`src/rtl/sysid_check_ctrl.sv`:
```
// Boot-time checker for the system-ID slave: reads ID and timestamp, checks them, retries on failure.
// Optional SYSID_CHECK_AUTOSTART_EN: the first cycle after reset release acts as an implicit start.
module sysid_check_ctrl #(
   parameter logic [31:0] EXPECTED_ID   = 32'h0000_0000,
   parameter logic [31:0] MIN_TIMESTAMP = 32'd0,
   parameter int unsigned READ_LATENCY  = 1,
   parameter int unsigned MAX_RETRIES   = 3
) (
   input  logic        clock,
   input  logic        reset,
   input  logic        start,
   output logic        sysid_address,
   output logic        sysid_read,
   input  logic [31:0] sysid_readdata,
   output logic        busy,
   output logic        done,
   output logic        result_valid,
   output logic        pass,
   output logic        mismatch_id,
   output logic        stale_ts,
   output logic [31:0] id_value,
   output logic [31:0] timestamp_value,
   output logic [3:0]  retry_count
);

   localparam logic [2:0] Lat  = READ_LATENCY[2:0];
   localparam logic [3:0] MaxR = MAX_RETRIES[3:0];

   typedef enum logic [2:0] {
      StIdle,
      StRdId,
      StWaitId,
      StRdTs,
      StWaitTs,
      StCheck,
      StDone
   } state_e;

   state_e      state_q, state_d;
   logic [2:0]  lat_cnt_q, lat_cnt_d;
   logic        addr_q, addr_d;
   logic [31:0] id_q, id_d;
   logic [31:0] ts_q, ts_d;
   logic        valid_q, valid_d;
   logic        pass_q, pass_d;
   logic        mism_q, mism_d;
   logic        stale_q, stale_d;
   logic [3:0]  retry_q, retry_d;
   logic        start_eff;
   logic        chk_mism, chk_stale;

`ifdef SYSID_CHECK_AUTOSTART_EN
   logic auto_q, auto_d;

   // Armed by reset, consumed by the first cycle out of reset.
   always_ff @(posedge clock) begin
      if (reset) begin
         auto_q <= 1'b1;
      end else begin
         auto_q <= auto_d;
      end
   end

   always_comb begin
      auto_d    = 1'b0;
      start_eff = start | auto_q;
   end
`else
   always_comb begin
      start_eff = start;
   end
`endif

   always_ff @(posedge clock) begin
      if (reset) begin
         state_q   <= StIdle;
         lat_cnt_q <= 3'd0;
         addr_q    <= 1'b0;
         id_q      <= 32'd0;
         ts_q      <= 32'd0;
         valid_q   <= 1'b0;
         pass_q    <= 1'b0;
         mism_q    <= 1'b0;
         stale_q   <= 1'b0;
         retry_q   <= 4'd0;
      end else begin
         state_q   <= state_d;
         lat_cnt_q <= lat_cnt_d;
         addr_q    <= addr_d;
         id_q      <= id_d;
         ts_q      <= ts_d;
         valid_q   <= valid_d;
         pass_q    <= pass_d;
         mism_q    <= mism_d;
         stale_q   <= stale_d;
         retry_q   <= retry_d;
      end
   end

   always_comb begin
      state_d   = state_q;
      lat_cnt_d = lat_cnt_q;
      addr_d    = addr_q;
      id_d      = id_q;
      ts_d      = ts_q;
      valid_d   = valid_q;
      pass_d    = pass_q;
      mism_d    = mism_q;
      stale_d   = stale_q;
      retry_d   = retry_q;
      chk_mism  = (id_q != EXPECTED_ID);
      chk_stale = (ts_q < MIN_TIMESTAMP);

      unique case (state_q)
         StIdle: begin
            if (start_eff) begin
               state_d = StRdId;
               addr_d  = 1'b0;
               valid_d = 1'b0;
               pass_d  = 1'b0;
               mism_d  = 1'b0;
               stale_d = 1'b0;
               retry_d = 4'd0;
            end
         end
         StRdId: begin
            lat_cnt_d = 3'd0;
            if (Lat == 3'd0) begin
               id_d    = sysid_readdata;
               addr_d  = 1'b1;
               state_d = StRdTs;
            end else begin
               state_d = StWaitId;
            end
         end
         StWaitId: begin
            // Counter value after this cycle's increment is the elapsed latency.
            lat_cnt_d = lat_cnt_q + 3'd1;
            if (lat_cnt_d == Lat) begin
               id_d    = sysid_readdata;
               addr_d  = 1'b1;
               state_d = StRdTs;
            end
         end
         StRdTs: begin
            lat_cnt_d = 3'd0;
            if (Lat == 3'd0) begin
               ts_d    = sysid_readdata;
               state_d = StCheck;
            end else begin
               state_d = StWaitTs;
            end
         end
         StWaitTs: begin
            lat_cnt_d = lat_cnt_q + 3'd1;
            if (lat_cnt_d == Lat) begin
               ts_d    = sysid_readdata;
               state_d = StCheck;
            end
         end
         StCheck: begin
            mism_d  = chk_mism;
            stale_d = chk_stale;
            if (!chk_mism && !chk_stale) begin
               pass_d  = 1'b1;
               valid_d = 1'b1;
               state_d = StDone;
            end else if (retry_q < MaxR) begin
               retry_d = retry_q + 4'd1;
               addr_d  = 1'b0;
               state_d = StRdId;
            end else begin
               pass_d  = 1'b0;
               valid_d = 1'b1;
               state_d = StDone;
            end
         end
         StDone: begin
            state_d = StIdle;
         end
         default: begin
            state_d = StIdle;
         end
      endcase
   end

   always_comb begin
      sysid_address   = addr_q;
      sysid_read      = (state_q == StRdId) || (state_q == StRdTs);
      busy            = (state_q == StRdId) || (state_q == StWaitId) || (state_q == StRdTs) ||
                        (state_q == StWaitTs) || (state_q == StCheck);
      done            = (state_q == StDone);
      result_valid    = valid_q;
      pass            = pass_q;
      mismatch_id     = mism_q;
      stale_ts        = stale_q;
      id_value        = id_q;
      timestamp_value = ts_q;
      retry_count     = retry_q;
   end

endmodule

```
`config.mk`:
```
export PLATFORM = asap7
export DESIGN_NAME = sysid_check_ctrl
export DESIGN_NICKNAME = d
export VERILOG_FILES = /design/src/rtl/sysid_check_ctrl.sv
export SDC_FILE = /design/constraint.sdc
export NUM_CORES = 1
export LEC_CHECK = 0
export BUFFER_PORTS_ARGS = -buffer_cell BUFx2_ASAP7_75t_R
export CAP_MARGIN = 20
export CORE_AREA = 1 1 12.3 12.5
export CORNER = TC
export DETAILED_ROUTE_END_ITERATION = 10
export DIE_AREA = 0 0 13.3 13.5
export PLACE_DENSITY = 0.69
export SYNTH_ARGS = -nofsm -noshare
export SYNTH_HDL_FRONTEND = slang
export SYNTH_SLANG_ARGS = --single-unit
```
`constraint.sdc`:
```
# times in ps, capacitances in fF
create_clock -name clock -period 401 [get_ports clock]
set_input_delay 0 -clock clock [delete_from_list [all_inputs] [get_ports clock]]
set_output_delay 0 -clock clock [all_outputs]
set_load 10 [all_outputs]
```
-- Word level (Yosys, flattened, before mapping)
Index checks and enable logic that the tools add are counted.
- flip-flop bits (word level): 79
- bits in latches: 0
- memory bits (writable): 0
- ROM bits: 0
- bits of input ports: 35
- output and inout port bits: 76
- logic and storage cells: 69
- memories: 0
- add/subtract/negate cells: 2
- multipliers: 0
- div/mod/pow operators: 0
- magnitude comparators: 1
- equal/unequal tests: 13
- shift-type cells: 0
- multiplexer cells: 24
- bitwise logic cells: 0
- reductions and logical operators: 19
- operators by type and width (kind ; count):
    $reduce_bool 32->1 ; 1
    $pmux 3 s6 ; 1
    $mux 3 ; 5
    $mux 4 ; 3
    $ne 2x2->1 const B ; 5
    $eq 3x3->1 const B ; 3
    $mux 1 ; 8
    $pmux 1 s2 ; 4
    $pmux 4 s2 ; 1
    $eq 3x1->1 const B ; 2
    $eq 3x2->1 const B ; 2
    $pmux 3 s2 ; 1
    $reduce_and 2->1 ; 3
    $reduce_and 3->1 ; 2
    $logic_or 1x1->1 ; 5
    $reduce_and 5->1 ; 1
    $add 4x1->4 const B ; 1
    $lt 4x2->1 const B ; 1
    $reduce_and 4->1 ; 1
    $reduce_bool 2->1 ; 2
    $reduce_or 2->1 ; 2
    $add 3x1->3 const B ; 1
    $logic_not 3->1 ; 1
    $ne 3x3->1 const B ; 1
    other kinds (2) ; 2

-- Longest topological paths before layout
Gate-level depths: netlist of run 1.
- depth in word-level cells: 5
- mapped depth: 7
- mapped depth without buffers: 5

-- Least setup slack after synthesis of run 1
OpenSTA, ideal clock, no wires.
- path type: flip-flop to flip-flop
- from: reg lat_cnt_q[0]
- to: reg id_q[13] (netlist: id_value[13])
- library setup time: 20.1 ps
- arrival time: 235.8 ps
- required time: 380.9 ps
- slack: 145.1 ps
- stages on the path, launching flop included: 8
- buffers on the path: 2
- period minus slack after synthesis: 255.9 ps
- path through: DFFHQNx1 > INVx2 > OR3x1 > OR3x1 > BUFx6f > BUFx12f > NAND2x1 > OA211x2
- longest elaborated chain between the ends: 3
- ends and longest elaborated chain (what ; RTL line ; text):
    start, declared ; 40 ; logic [2:0] lat_cnt_q, lat_cnt_d;
    start signal, assigned ; 88 ; lat_cnt_q <= lat_cnt_d;
    $add 3x1->3 ; 138 ; lat_cnt_d = lat_cnt_q + 3'd1;
    $eq 3x1->1 ; 139 ; if (lat_cnt_d == Lat) begin
    $reduce_and 2->1 (no line) ; n/a ;
    end signal, assigned ; 90 ; id_q <= id_d;
    end, declared ; 42 ; logic [31:0] id_q, id_d;
No other way between the ends.
A chain may end at the register's enable or synchronous reset.

-- Final worst setup path of run 1
- from: reg lat_cnt_q[0]
- to: reg id_q[6] (netlist: id_value[6])
The elaborated chain is that of the path after synthesis.

==> results.tsv, run 1 <==
stage	metric	value	unit
outcome	status	completed	
floorplanning	rows	42	
floorplanning	ios	111	
layout	final_common_cell	BUFx2	
clock_tree	cts_tree	built	
detailed_routing	dr.first_iter.drc_count	125	
clock_tree	cts.reportedPaths.clkPinSlew	23	ps
layout	nFillCells	662	
detailed_routing	wl	1091	um
timing	grt_setup_unrepaired	no	
detailed_routing	drc	0	
layout	final_cell_mix	BUFx2 (223), INVx1 (78), DFFHQNx1 (78)	
floorplanning	initial_core_util	0.3914	
floorplanning	fp.dieH	13.50	um
timing	timing.setup.tns	0	ps
floorplanning	dieArea	179.6	um^2
place	io_buffer_count	109	
timing	worstMarginPinSlew	194.5	ps
setup_path	cp.required	455	ps
clock_tree	cts_setup_buffers	0	
detailed_routing	vias	4130	
timing	fin_crit	332.5	ps
logic_synthesis	synth_ff_type	DFFHQNx1	
layout	final_nets	636	
clock_tree	clock_latency	66	ps
global_route	overflow	0	
power_and_ir_drop	total_power	0.5828	mW
logic_synthesis	ys_types	29	
layout	post-route-util	0.5325	
power_and_ir_drop	power.density	8592	nW/um^2
place	dp_hpwl	729.3	um
layout	syn2layout_area_growth	36.06	%
clock_tree	ctsRootBufferMaster	BUFx4	
global_route	grt_pass1_vias	3752	
detailed_routing	viasPerCell	5.986	
clock_tree	cts_buffers	9	
logic_synthesis	synth_seq_area_share	0.4563	
timing	finalHoldViolCount	0	
timing	max_freq	3.007	GHz
timing	worst_hold_slack	2.931	ps
min_path	hold_path_class	input port to flop	
clock_tree	cts_sinks	78	
setup_path	reg2reg_slack	68	ps
logic_synthesis	postSynthNetCount	426	
place	gp_congestion	0.5289	
setup_path	cp.arrival	386	ps
logic_synthesis	postSynthAreaPerCell	0.1275	um^2
timing	slew-limit-headroom	0.3923	
clock_tree	holdBufCountCts	88	
timing	setup_viol	0	
setup_path	start_kind	flop	
detailed_routing	postRouteAntennaNets	0	
setup_path	worst-path-max-fanout	65	
flow_run	maxCapViolations	0	
detailed_routing	wl_per_cell	1.581	um
logic_synthesis	ys.warnings.count	1	
floorplanning	coreArea	127.4	um^2
logic_synthesis	syn_area	49.85	um^2
setup_path	critical_path_class	flop to flop	
global_route	grt_max_degree	66	
floorplanning	fp.dieW	13.30	um
layout	n_antenna_cell	0	
clock_tree	clk_path_buf_depth	2	
power_and_ir_drop	ir_drop	5.286	mV
layout	drive_above_1_share	0.5413	
logic_synthesis	synthCells	391	
timing	slew_violations	0	
clock_tree	h-tree-depth	3	
power_and_ir_drop	p_leak	65.72	nW
timing	skew	6.141	ps
clock_tree	cts_resized	0	
detailed_routing	dr_wl_m3	493	um
layout	register_area	22.74	um^2
setup_path	cp-end-kind	flop	
global_route	track_usage	0.07333	
logic_synthesis	ys_ff_latch	78	
detailed_routing	wl_m4	108	um
logic_synthesis	synthArstFlopShare	0	
timing	post-route-period-util	0.8292	
detailed_routing	wl_m2	438	um
detailed_routing	drtPass1Iterations	3	
layout	multi_input_area	20.91	um^2
global_route	grt_first_pass_wirelength	1716	um
-- metal layers --
metal  part of all wire  vias up  track usage
M1                    -     1689            -
M2                 0.40     2126       0.1681
M3                 0.45      250       0.1327
M4                0.099       65      0.02978
M5                0.047        0      0.03135
M6                    0        0            0
M7                    0        -            0
-- final timing paths --
path / startpoint / to / depth (start not counted)
min: start / state_q[0] / 5
max reg2reg: lat_cnt_q[0] / id_value[6] / 7
max: lat_cnt_q[0] / id_value[6] / 7
min reg2reg: result_valid / result_valid / 1
-- worst max-delay path, cell delays in order (launching register included) --
cell      delay, ps
DFFHQNx1         72
INVx2            18
OR3x1            39
OR3x1            35
BUFx6f           31
NAND2x1          31
OA211x2          31
BUFx2            19
-- area by class of cell --
cell class,count,share of cell area
Multi-Input combinational cell,205,0.3083
Sequential cell,78,0.3353
Clock buffer,13,0.01913
Tie cell,1,0.0006449
Tap cell,84,0.03611
Timing Repair Buffer,225,0.2444
Inverter,81,0.05288
Clock inverter,3,0.003224
-- cell families (layout without fill, tap and decap cells) --
group / Yosys count / after routing / share of synthesized area
and+or+nand+nor: 111 / 111 / 0.1980
buffers and inverters: 107 / 322 / 0.1234
AOI/OAI and AO/OA: 91 / 91 / 0.2118
DFF: 78 / 78 / 0.4563
xor gates and xnor gates: 3 / 3 / 0.009652
other: 1 / 1 / 0.0008774
-- sequential cells by signal, summed over array words and instances (netlist names) --
signal,cells
result_valid,1
lat_cnt_q,3
sysid_address,1
timestamp_value,32
state_q,3
mismatch_id,1
retry_count,4
pass,1
id_value,32
-- Yosys cell counts (2+ instances only) --
| library cell | n | area, um^2 |
|---|---|---|
| BUFx3 | 3 | 0.2624 |
| OR3x1 | 9 | 0.7873 |
| NAND2x1 | 72 | 6.299 |
| AND4x1 | 10 | 1.021 |
| OR2x2 | 4 | 0.3499 |
| XNOR2x2 | 3 | 0.4811 |
| INVx1 | 78 | 3.412 |
| NOR2x1 | 7 | 0.6124 |
| DFFHQNx1 | 78 | 22.74 |
| OAI22x1 | 2 | 0.2916 |
| OA21x2 | 6 | 0.6124 |
| AND3x1 | 4 | 0.3499 |
| INVx2 | 3 | 0.1750 |
| BUFx4f | 4 | 0.4666 |
| AND2x2 | 4 | 0.3499 |
| BUFx12f | 2 | 0.5249 |
| OA211x2 | 66 | 7.698 |
| AOI21x1 | 3 | 0.3499 |
| BUFx2 | 16 | 1.166 |
| AO21x1 | 8 | 0.6998 |
-- per-stage QoR --
step                      std cells  cell area (um^2)  worst slack (ps)
after floorplan                 391             49.85             145.1
after global placement          562             58.15             114.8
after detailed placement        562             58.15             109.4
after CTS                       666             66.08             92.79
after global routing            690             67.83             59.09
final                           690             67.83             68.49
-- report_power, final --
| group | total, mW | switching [mW] | internal, mW | leakage (nW) |
|---|---|---|---|---|
| Combinational | 0.175 | 0.104 | 0.0710 | 46.8 |
| Sequential | 0.271 | 0.0167 | 0.255 | 17.2 |
| Clock | 0.136 | 0.0788 | 0.0572 | 1.71 |
| Total | 0.583 | 0.200 | 0.383 | 65.7 |
Note: power is estimated with default switching activity, not from simulation.
==> run 2, diff against run 1 <==
==> constraint.sdc (replaced) <==
# times in ps, capacitances in fF
create_clock -name clock -period 350 [get_ports clock]
set_input_delay 0 -clock clock [delete_from_list [all_inputs] [get_ports clock]]
set_output_delay 0 -clock clock [all_outputs]
set_load 10 [all_outputs]
==> results.tsv, run 2 (synthesis results as in run 1) <==
stage	metric	value	unit	change
global_route	grt_first_pass_wirelength	1733	um	+0.99%
min_path	holdPathStages	4		-1
power_and_ir_drop	p_sw_frac	0.3423		-0.0006645
power_and_ir_drop	p_sw	0.2322	mW	+16%
layout	n_antenna_cell	0		unchanged
place	gp_congestion	0.5296		+0.13%
place	dp_hpwl	699.1	um	-4.1%
detailed_routing	wl_per_cell	1.557	um	-1.5%
global_route	grt_pass1_vias	3878		+3.4%
power_and_ir_drop	p_int	0.4461	mW	+17%
layout	final_nets	630		-0.94%
detailed_routing	drc	0		unchanged
floorplanning	dieArea	179.6	um^2	unchanged
setup_path	r2r-start	lat_cnt_q[0]		
layout	postLayoutCellArea	67.59	um^2	-0.34%
clock_tree	h-tree-depth	3		unchanged
timing	finalHoldViolCount	0		unchanged
global_route	overflow	0		unchanged
floorplanning	initial_core_util	0.3914		unchanged
power_and_ir_drop	p_clk_frac	0.248		+0.015
detailed_routing	dr_wl_m3	482	um	-2.2%
setup_path	cp.arrival	366	ps	-21 ps
floorplanning	fp.dieW	13.30	um	unchanged
place	place_area	58.32	um^2	+0.30%
clock_tree	cts.reportedPaths.clkPinSlew	25	ps	+2 ps
setup_path	worst-path-max-fanout	65		unchanged
place	io_buffer_count	109		unchanged
floorplanning	ios	111		unchanged
timing	slew-limit-headroom	0.4604		+0.06809
layout	drive_above_1_share	0.5367		-0.004587
detailed_routing	top_layer	M5		
layout	final_common_cell	BUFx2		
detailed_routing	viasPerCell	5.874		-1.9%
detailed_routing	drtPass1Iterations	4		+1
layout	syn2layout_area_growth	35.60	%	
min_path	hp-start	sysid_readdata[9]		
power_and_ir_drop	power.density	10040	nW/um^2	+17%
layout	instances_no_fill	684		-0.87%
flow_run	maxCapViolations	0		unchanged
min_path	holdPathEnd	timestamp_value[9]		
setup_path	rr_worst_depth	7		unchanged
place	dp.cells	564		+0.36%
detailed_routing	wl	1065	um	-2.4%
setup_path	start_kind	flop		
power_and_ir_drop	ir_drop	5.952	mV	+13%
power_and_ir_drop	total_power	0.6784	mW	+16%
timing	slew_violations	0		unchanged
timing	max_freq	3.194	GHz	+6.2%
min_path	hold_path_class	input port to flop		
detailed_routing	vias	4018		-2.7%
timing	fin_crit	313.1	ps	-19.38 ps
clock_tree	ctsRootBufferMaster	BUFx4		
floorplanning	rows	42		unchanged
timing	worst_hold_slack	1.960	ps	-0.9717 ps
timing	timing.setup.tns	0	ps	unchanged
detailed_routing	postRouteAntennaNets	0		unchanged
global_route	grt_max_degree	70		+6.1%
power_and_ir_drop	p_leak	65.74	nW	about the same
floorplanning	fp.dieH	13.50	um	unchanged
timing	grt_setup_unrepaired	no		
clock_tree	cts_sinks	78		unchanged
timing	skew	4.089	ps	-2.053 ps
floorplanning	coreArea	127.4	um^2	unchanged
clock_tree	cts_buffers	9		unchanged
setup_path	critical_path_class	flop to flop		
outcome	status	completed		
global_route	track_usage	0.07265		-0.0006830
power_and_ir_drop	p_seq_frac	0.454		-0.012
detailed_routing	dr.first_iter.drc_count	106		-15%
clock_tree	cts_tree	built		
detailed_routing	wl_m2	431	um	-1.6%
clock_tree	clock_latency	63	ps	-2 ps
setup_path	reg2reg_slack	37	ps	-32 ps
setup_path	cp.required	402	ps	-52 ps
power_and_ir_drop	combPwrFrac	0.298		-0.003
clock_tree	clk_path_buf_depth	2		unchanged
clock_tree	cts_setup_buffers	0		unchanged
clock_tree	cts_resized	0		unchanged
detailed_routing	wl_m4	105	um	-2.8%
timing	worstMarginPinSlew	172.7	ps	-21.79 ps
timing	post-route-period-util	0.8946		+0.06545
timing	setup_viol	0		unchanged
setup_path	cp-end-kind	flop		
setup_path	reg2reg_to	id_value[5]		
layout	final_cell_mix	BUFx2 (213), INVx1 (78), DFFHQNx1 (78)		
[run 2: cell type report]
class,instances,area [um^2]
fillers,674,59.78
inverters,81,3.587
tie cells,1,0.04374
flip-flops and latches,78,22.74
clock inverters,4,0.3353
multi-input cells,205,20.91
well taps,84,2.449
clock buffers,12,1.356
repair buffers,219,16.17
[run 2: stage by stage]
stage / worst slack [ps] / utilization
3_5_place_dp: 69.37 / 0.4579
2_1_floorplan: 94.14 / -
6_report: 36.88 / 0.5307
3_3_place_gp: 73.80 / 0.4579
5_1_grt: 27.95 / 0.5307
4_1_cts: 55.34 / 0.5181
[run 2: worst max-delay path by stage]
stage            startpoint           end  slack [ps]  cells past startpoint
2_1_floorplan  lat_cnt_q[0]  id_value[13]          94                      7
3_3_place_gp     state_q[2]  id_value[17]          74                      5
3_5_place_dp   lat_cnt_q[0]  id_value[20]          69                      6
4_1_cts        lat_cnt_q[0]  id_value[27]          55                      7
5_1_grt        lat_cnt_q[0]   id_value[5]          28                      7
6_report       lat_cnt_q[0]   id_value[5]          37                      7
[run 2: timing repair]
item | CTS | global route
hold buffers | 82 | 22
setup endpoints to repair | 0 | 0
endpoints found under the hold margin | 73 | 35
[run 2: power by group through the flow]
stage	logic, mW	registers (mW)	clock network, mW
3_3_place_gp	0.182	0.320	0
2_1_floorplan	0.154	0.317	0
4_1_cts	0.198	0.308	0.171
6_report	0.202	0.308	0.169
3_5_place_dp	0.183	0.320	0
5_1_grt	0.211	0.309	0.180
[run 2: metal layers]
metal,track usage,up-vias
M1,-,1677
M2,0.1645,2062
M3,0.1356,213
M4,0.02647,66
M5,0.03089,0
M6,0,0
M7,0,-
[run 2: critical path: stages, from the launching register on]
cell      delay (ps)
DFFHQNx1          72
INVx2             18
OR3x1             37
OR3x1             35
BUFx6f            35
NAND2x1           26
OA211x2           30
BUFx2             19
==> run 3, diff against run 2 <==
--- a/config.mk
+++ b/config.mk
@@ -9,9 +9,11 @@
 export CAP_MARGIN = 20
 export CORE_AREA = 1 1 12.3 12.5
 export CORNER = TC
+export CTS_BUF_LIST = BUFx4_ASAP7_75t_R BUFx8_ASAP7_75t_R
 export DETAILED_ROUTE_END_ITERATION = 10
 export DIE_AREA = 0 0 13.3 13.5
 export PLACE_DENSITY = 0.69
+export SLEW_MARGIN = 20
 export SYNTH_ARGS = -nofsm -noshare
 export SYNTH_HDL_FRONTEND = slang
 export SYNTH_SLANG_ARGS = --single-unit
==> results.tsv, run 3 (synthesis results as in run 1) <==
stage	metric	value	unit	change
clock_tree	cts_sinks	78		unchanged
power_and_ir_drop	p_sw_frac	0.3419		-0.0003627
min_path	hold_path_class	input port to flop		
power_and_ir_drop	p_int	0.4425	mW	-0.82%
clock_tree	h-tree-depth	3		unchanged
place	dp_hpwl	699.1	um	unchanged
power_and_ir_drop	p_leak	64.72	nW	-1.6%
layout	final_cell_mix	BUFx2 (204), INVx1 (78), DFFHQNx1 (78)		
timing	max_freq	3.326	GHz	+4.1%
clock_tree	holdBufCountCts	74		-9.8%
detailed_routing	vias	4015		-0.075%
setup_path	critical_path_class	flop to flop		
setup_path	cp.required	402	ps	about the same
timing	worstMarginPinSlew	134.3	ps	-38.36 ps
global_route	overflow	0		unchanged
power_and_ir_drop	ir_drop	5.385	mV	-9.5%
flow_run	maxCapViolations	0		unchanged
floorplanning	ios	111		unchanged
setup_path	cp-end-kind	flop		
floorplanning	fp.dieW	13.30	um	unchanged
clock_tree	cts_buffers	9		unchanged
detailed_routing	viasPerCell	5.948		+1.3%
floorplanning	dieArea	179.6	um^2	unchanged
clock_tree	cts_resized	0		unchanged
timing	skew	4.117	ps	+0.02777 ps
place	dp.cells	564		unchanged
layout	syn2layout_area_growth	34.22	%	
layout	final_nets	621		-1.4%
detailed_routing	wl_m2	435	um	+0.93%
clock_tree	clock_latency	63	ps	about the same
layout	n_antenna_cell	0		unchanged
timing	slew_violations	0		unchanged
power_and_ir_drop	p_clk_frac	0.244		-0.004
floorplanning	initial_core_util	0.3914		unchanged
floorplanning	rows	42		unchanged
layout	instances_no_fill	675		-1.3%
power_and_ir_drop	p_sw	0.2299	mW	-0.98%
timing	timing.setup.tns	0	ps	unchanged
setup_path	start_kind	flop		
power_and_ir_drop	total_power	0.6724	mW	-0.88%
clock_tree	clk_path_buf_depth	2		unchanged
timing	finalHoldViolCount	0		unchanged
timing	post-route-period-util	0.8591		-0.03550
clock_tree	ctsRootBufferMaster	BUFx4		
timing	slew-limit-headroom	0.5803		+0.1199
setup_path	cp.arrival	352	ps	-13 ps
power_and_ir_drop	p_seq_frac	0.458		+0.004
setup_path	worst-path-max-fanout	65		unchanged
detailed_routing	wl_per_cell	1.569	um	+0.76%
detailed_routing	postRouteAntennaNets	0		unchanged
power_and_ir_drop	power.density	10050	nW/um^2	+0.14%
layout	drive_above_1_share	0.5296		-0.007056
global_route	grt_max_degree	70		unchanged
detailed_routing	drc	0		unchanged
clock_tree	cts_tree	built		
timing	fin_crit	300.7	ps	-12.43 ps
floorplanning	fp.dieH	13.50	um	unchanged
timing	setup_viol	0		unchanged
layout	final_common_cell	BUFx2		
detailed_routing	dr_wl_m3	478	um	-0.83%
place	io_buffer_count	109		unchanged
detailed_routing	wl_m4	98	um	-6.7%
clock_tree	cts.reportedPaths.clkPinSlew	24	ps	about the same
detailed_routing	drtPass1Iterations	2		-2
detailed_routing	wl	1059	um	-0.56%
timing	grt_setup_unrepaired	no		
outcome	status	completed		
global_route	grt_first_pass_wirelength	1719	um	-0.81%
detailed_routing	dr.first_iter.drc_count	79		-25%
floorplanning	coreArea	127.4	um^2	unchanged
clock_tree	cts_setup_buffers	0		unchanged
power_and_ir_drop	combPwrFrac	0.298		about the same
global_route	track_usage	0.07218		-0.0004699
place	gp_congestion	0.5296		unchanged
global_route	grt_pass1_vias	3850		-0.72%
-- run 3: cell types whose count changed in the layout (fill, tap and decap cells not counted) --
cell / before / now
BUFx10: 1 / 0
BUFx2: 213 / 204
BUFx4f: 2 / 0
BUFx8: 0 / 2
INVx2: 3 / 4
-- run 3: routing by layer --
layer / share of wire / GRT usage / vias up
M5: 0.043 / 0.02740 / 0
M6: 0 / 0 / 0
M2: 0.41 / 0.1631 / 2068
M1: - / - / 1659
M4: 0.093 / 0.02978 / 68
M3: 0.45 / 0.1348 / 220
M7: 0 / 0 / -
-- run 3: through the flow --
step	area, um^2	hold slack [ps]	setup WS [ps]	utilization
3_5_place_dp	58.32	31.77	69.37	0.4579
6_report	66.91	2.839	49.30	0.5253
4_1_cts	65.38	0.02112	55.30	0.5133
5_1_grt	66.91	-0.1159	36.94	0.5253
3_3_place_gp	58.32	31.57	73.80	0.4579
2_1_floorplan	49.85	19.40	94.14	-
-- run 3: critical path, cell delays in order, from the launching register on --
cell      delay, ps
DFFHQNx1         72
INVx2            18
OR3x1            37
OR3x1            35
BUFx6f           34
NAND2x1          24
OA211x2          29
BUFx2            18
-- run 3: final cells by class --
type | count | area, um^2
Tap cell | 84 | 2.449
Clock buffer | 11 | 1.268
Clock inverter | 5 | 0.3937
Tie cell | 1 | 0.04374
Inverter | 81 | 3.587
Sequential cell | 78 | 22.74
Timing Repair Buffer | 210 | 15.51
Multi-Input combinational cell | 205 | 20.91
Fill cell | 669 | 60.46
-- run 3: power by group through the flow --
stage,sequential (mW),clock [mW],combinational (mW)
finish,0.308,0.164,0.200
global route,0.309,0.177,0.209
CTS,0.308,0.168,0.197
detailed placement,0.320,0,0.183
global placement,0.320,0,0.182
floorplan,0.317,0,0.154
-- run 3: path summary, 6_finish.rpt --
path / from / end / slack [ps] / depth (start not counted)
max reg2reg: lat_cnt_q[0] / id_value[22] / 49 / 7
min: sysid_readdata[20] / timestamp_value[20] / 3 / 4
min reg2reg: sysid_address / sysid_address / 54 / 1
max: lat_cnt_q[0] / id_value[22] / 49 / 7
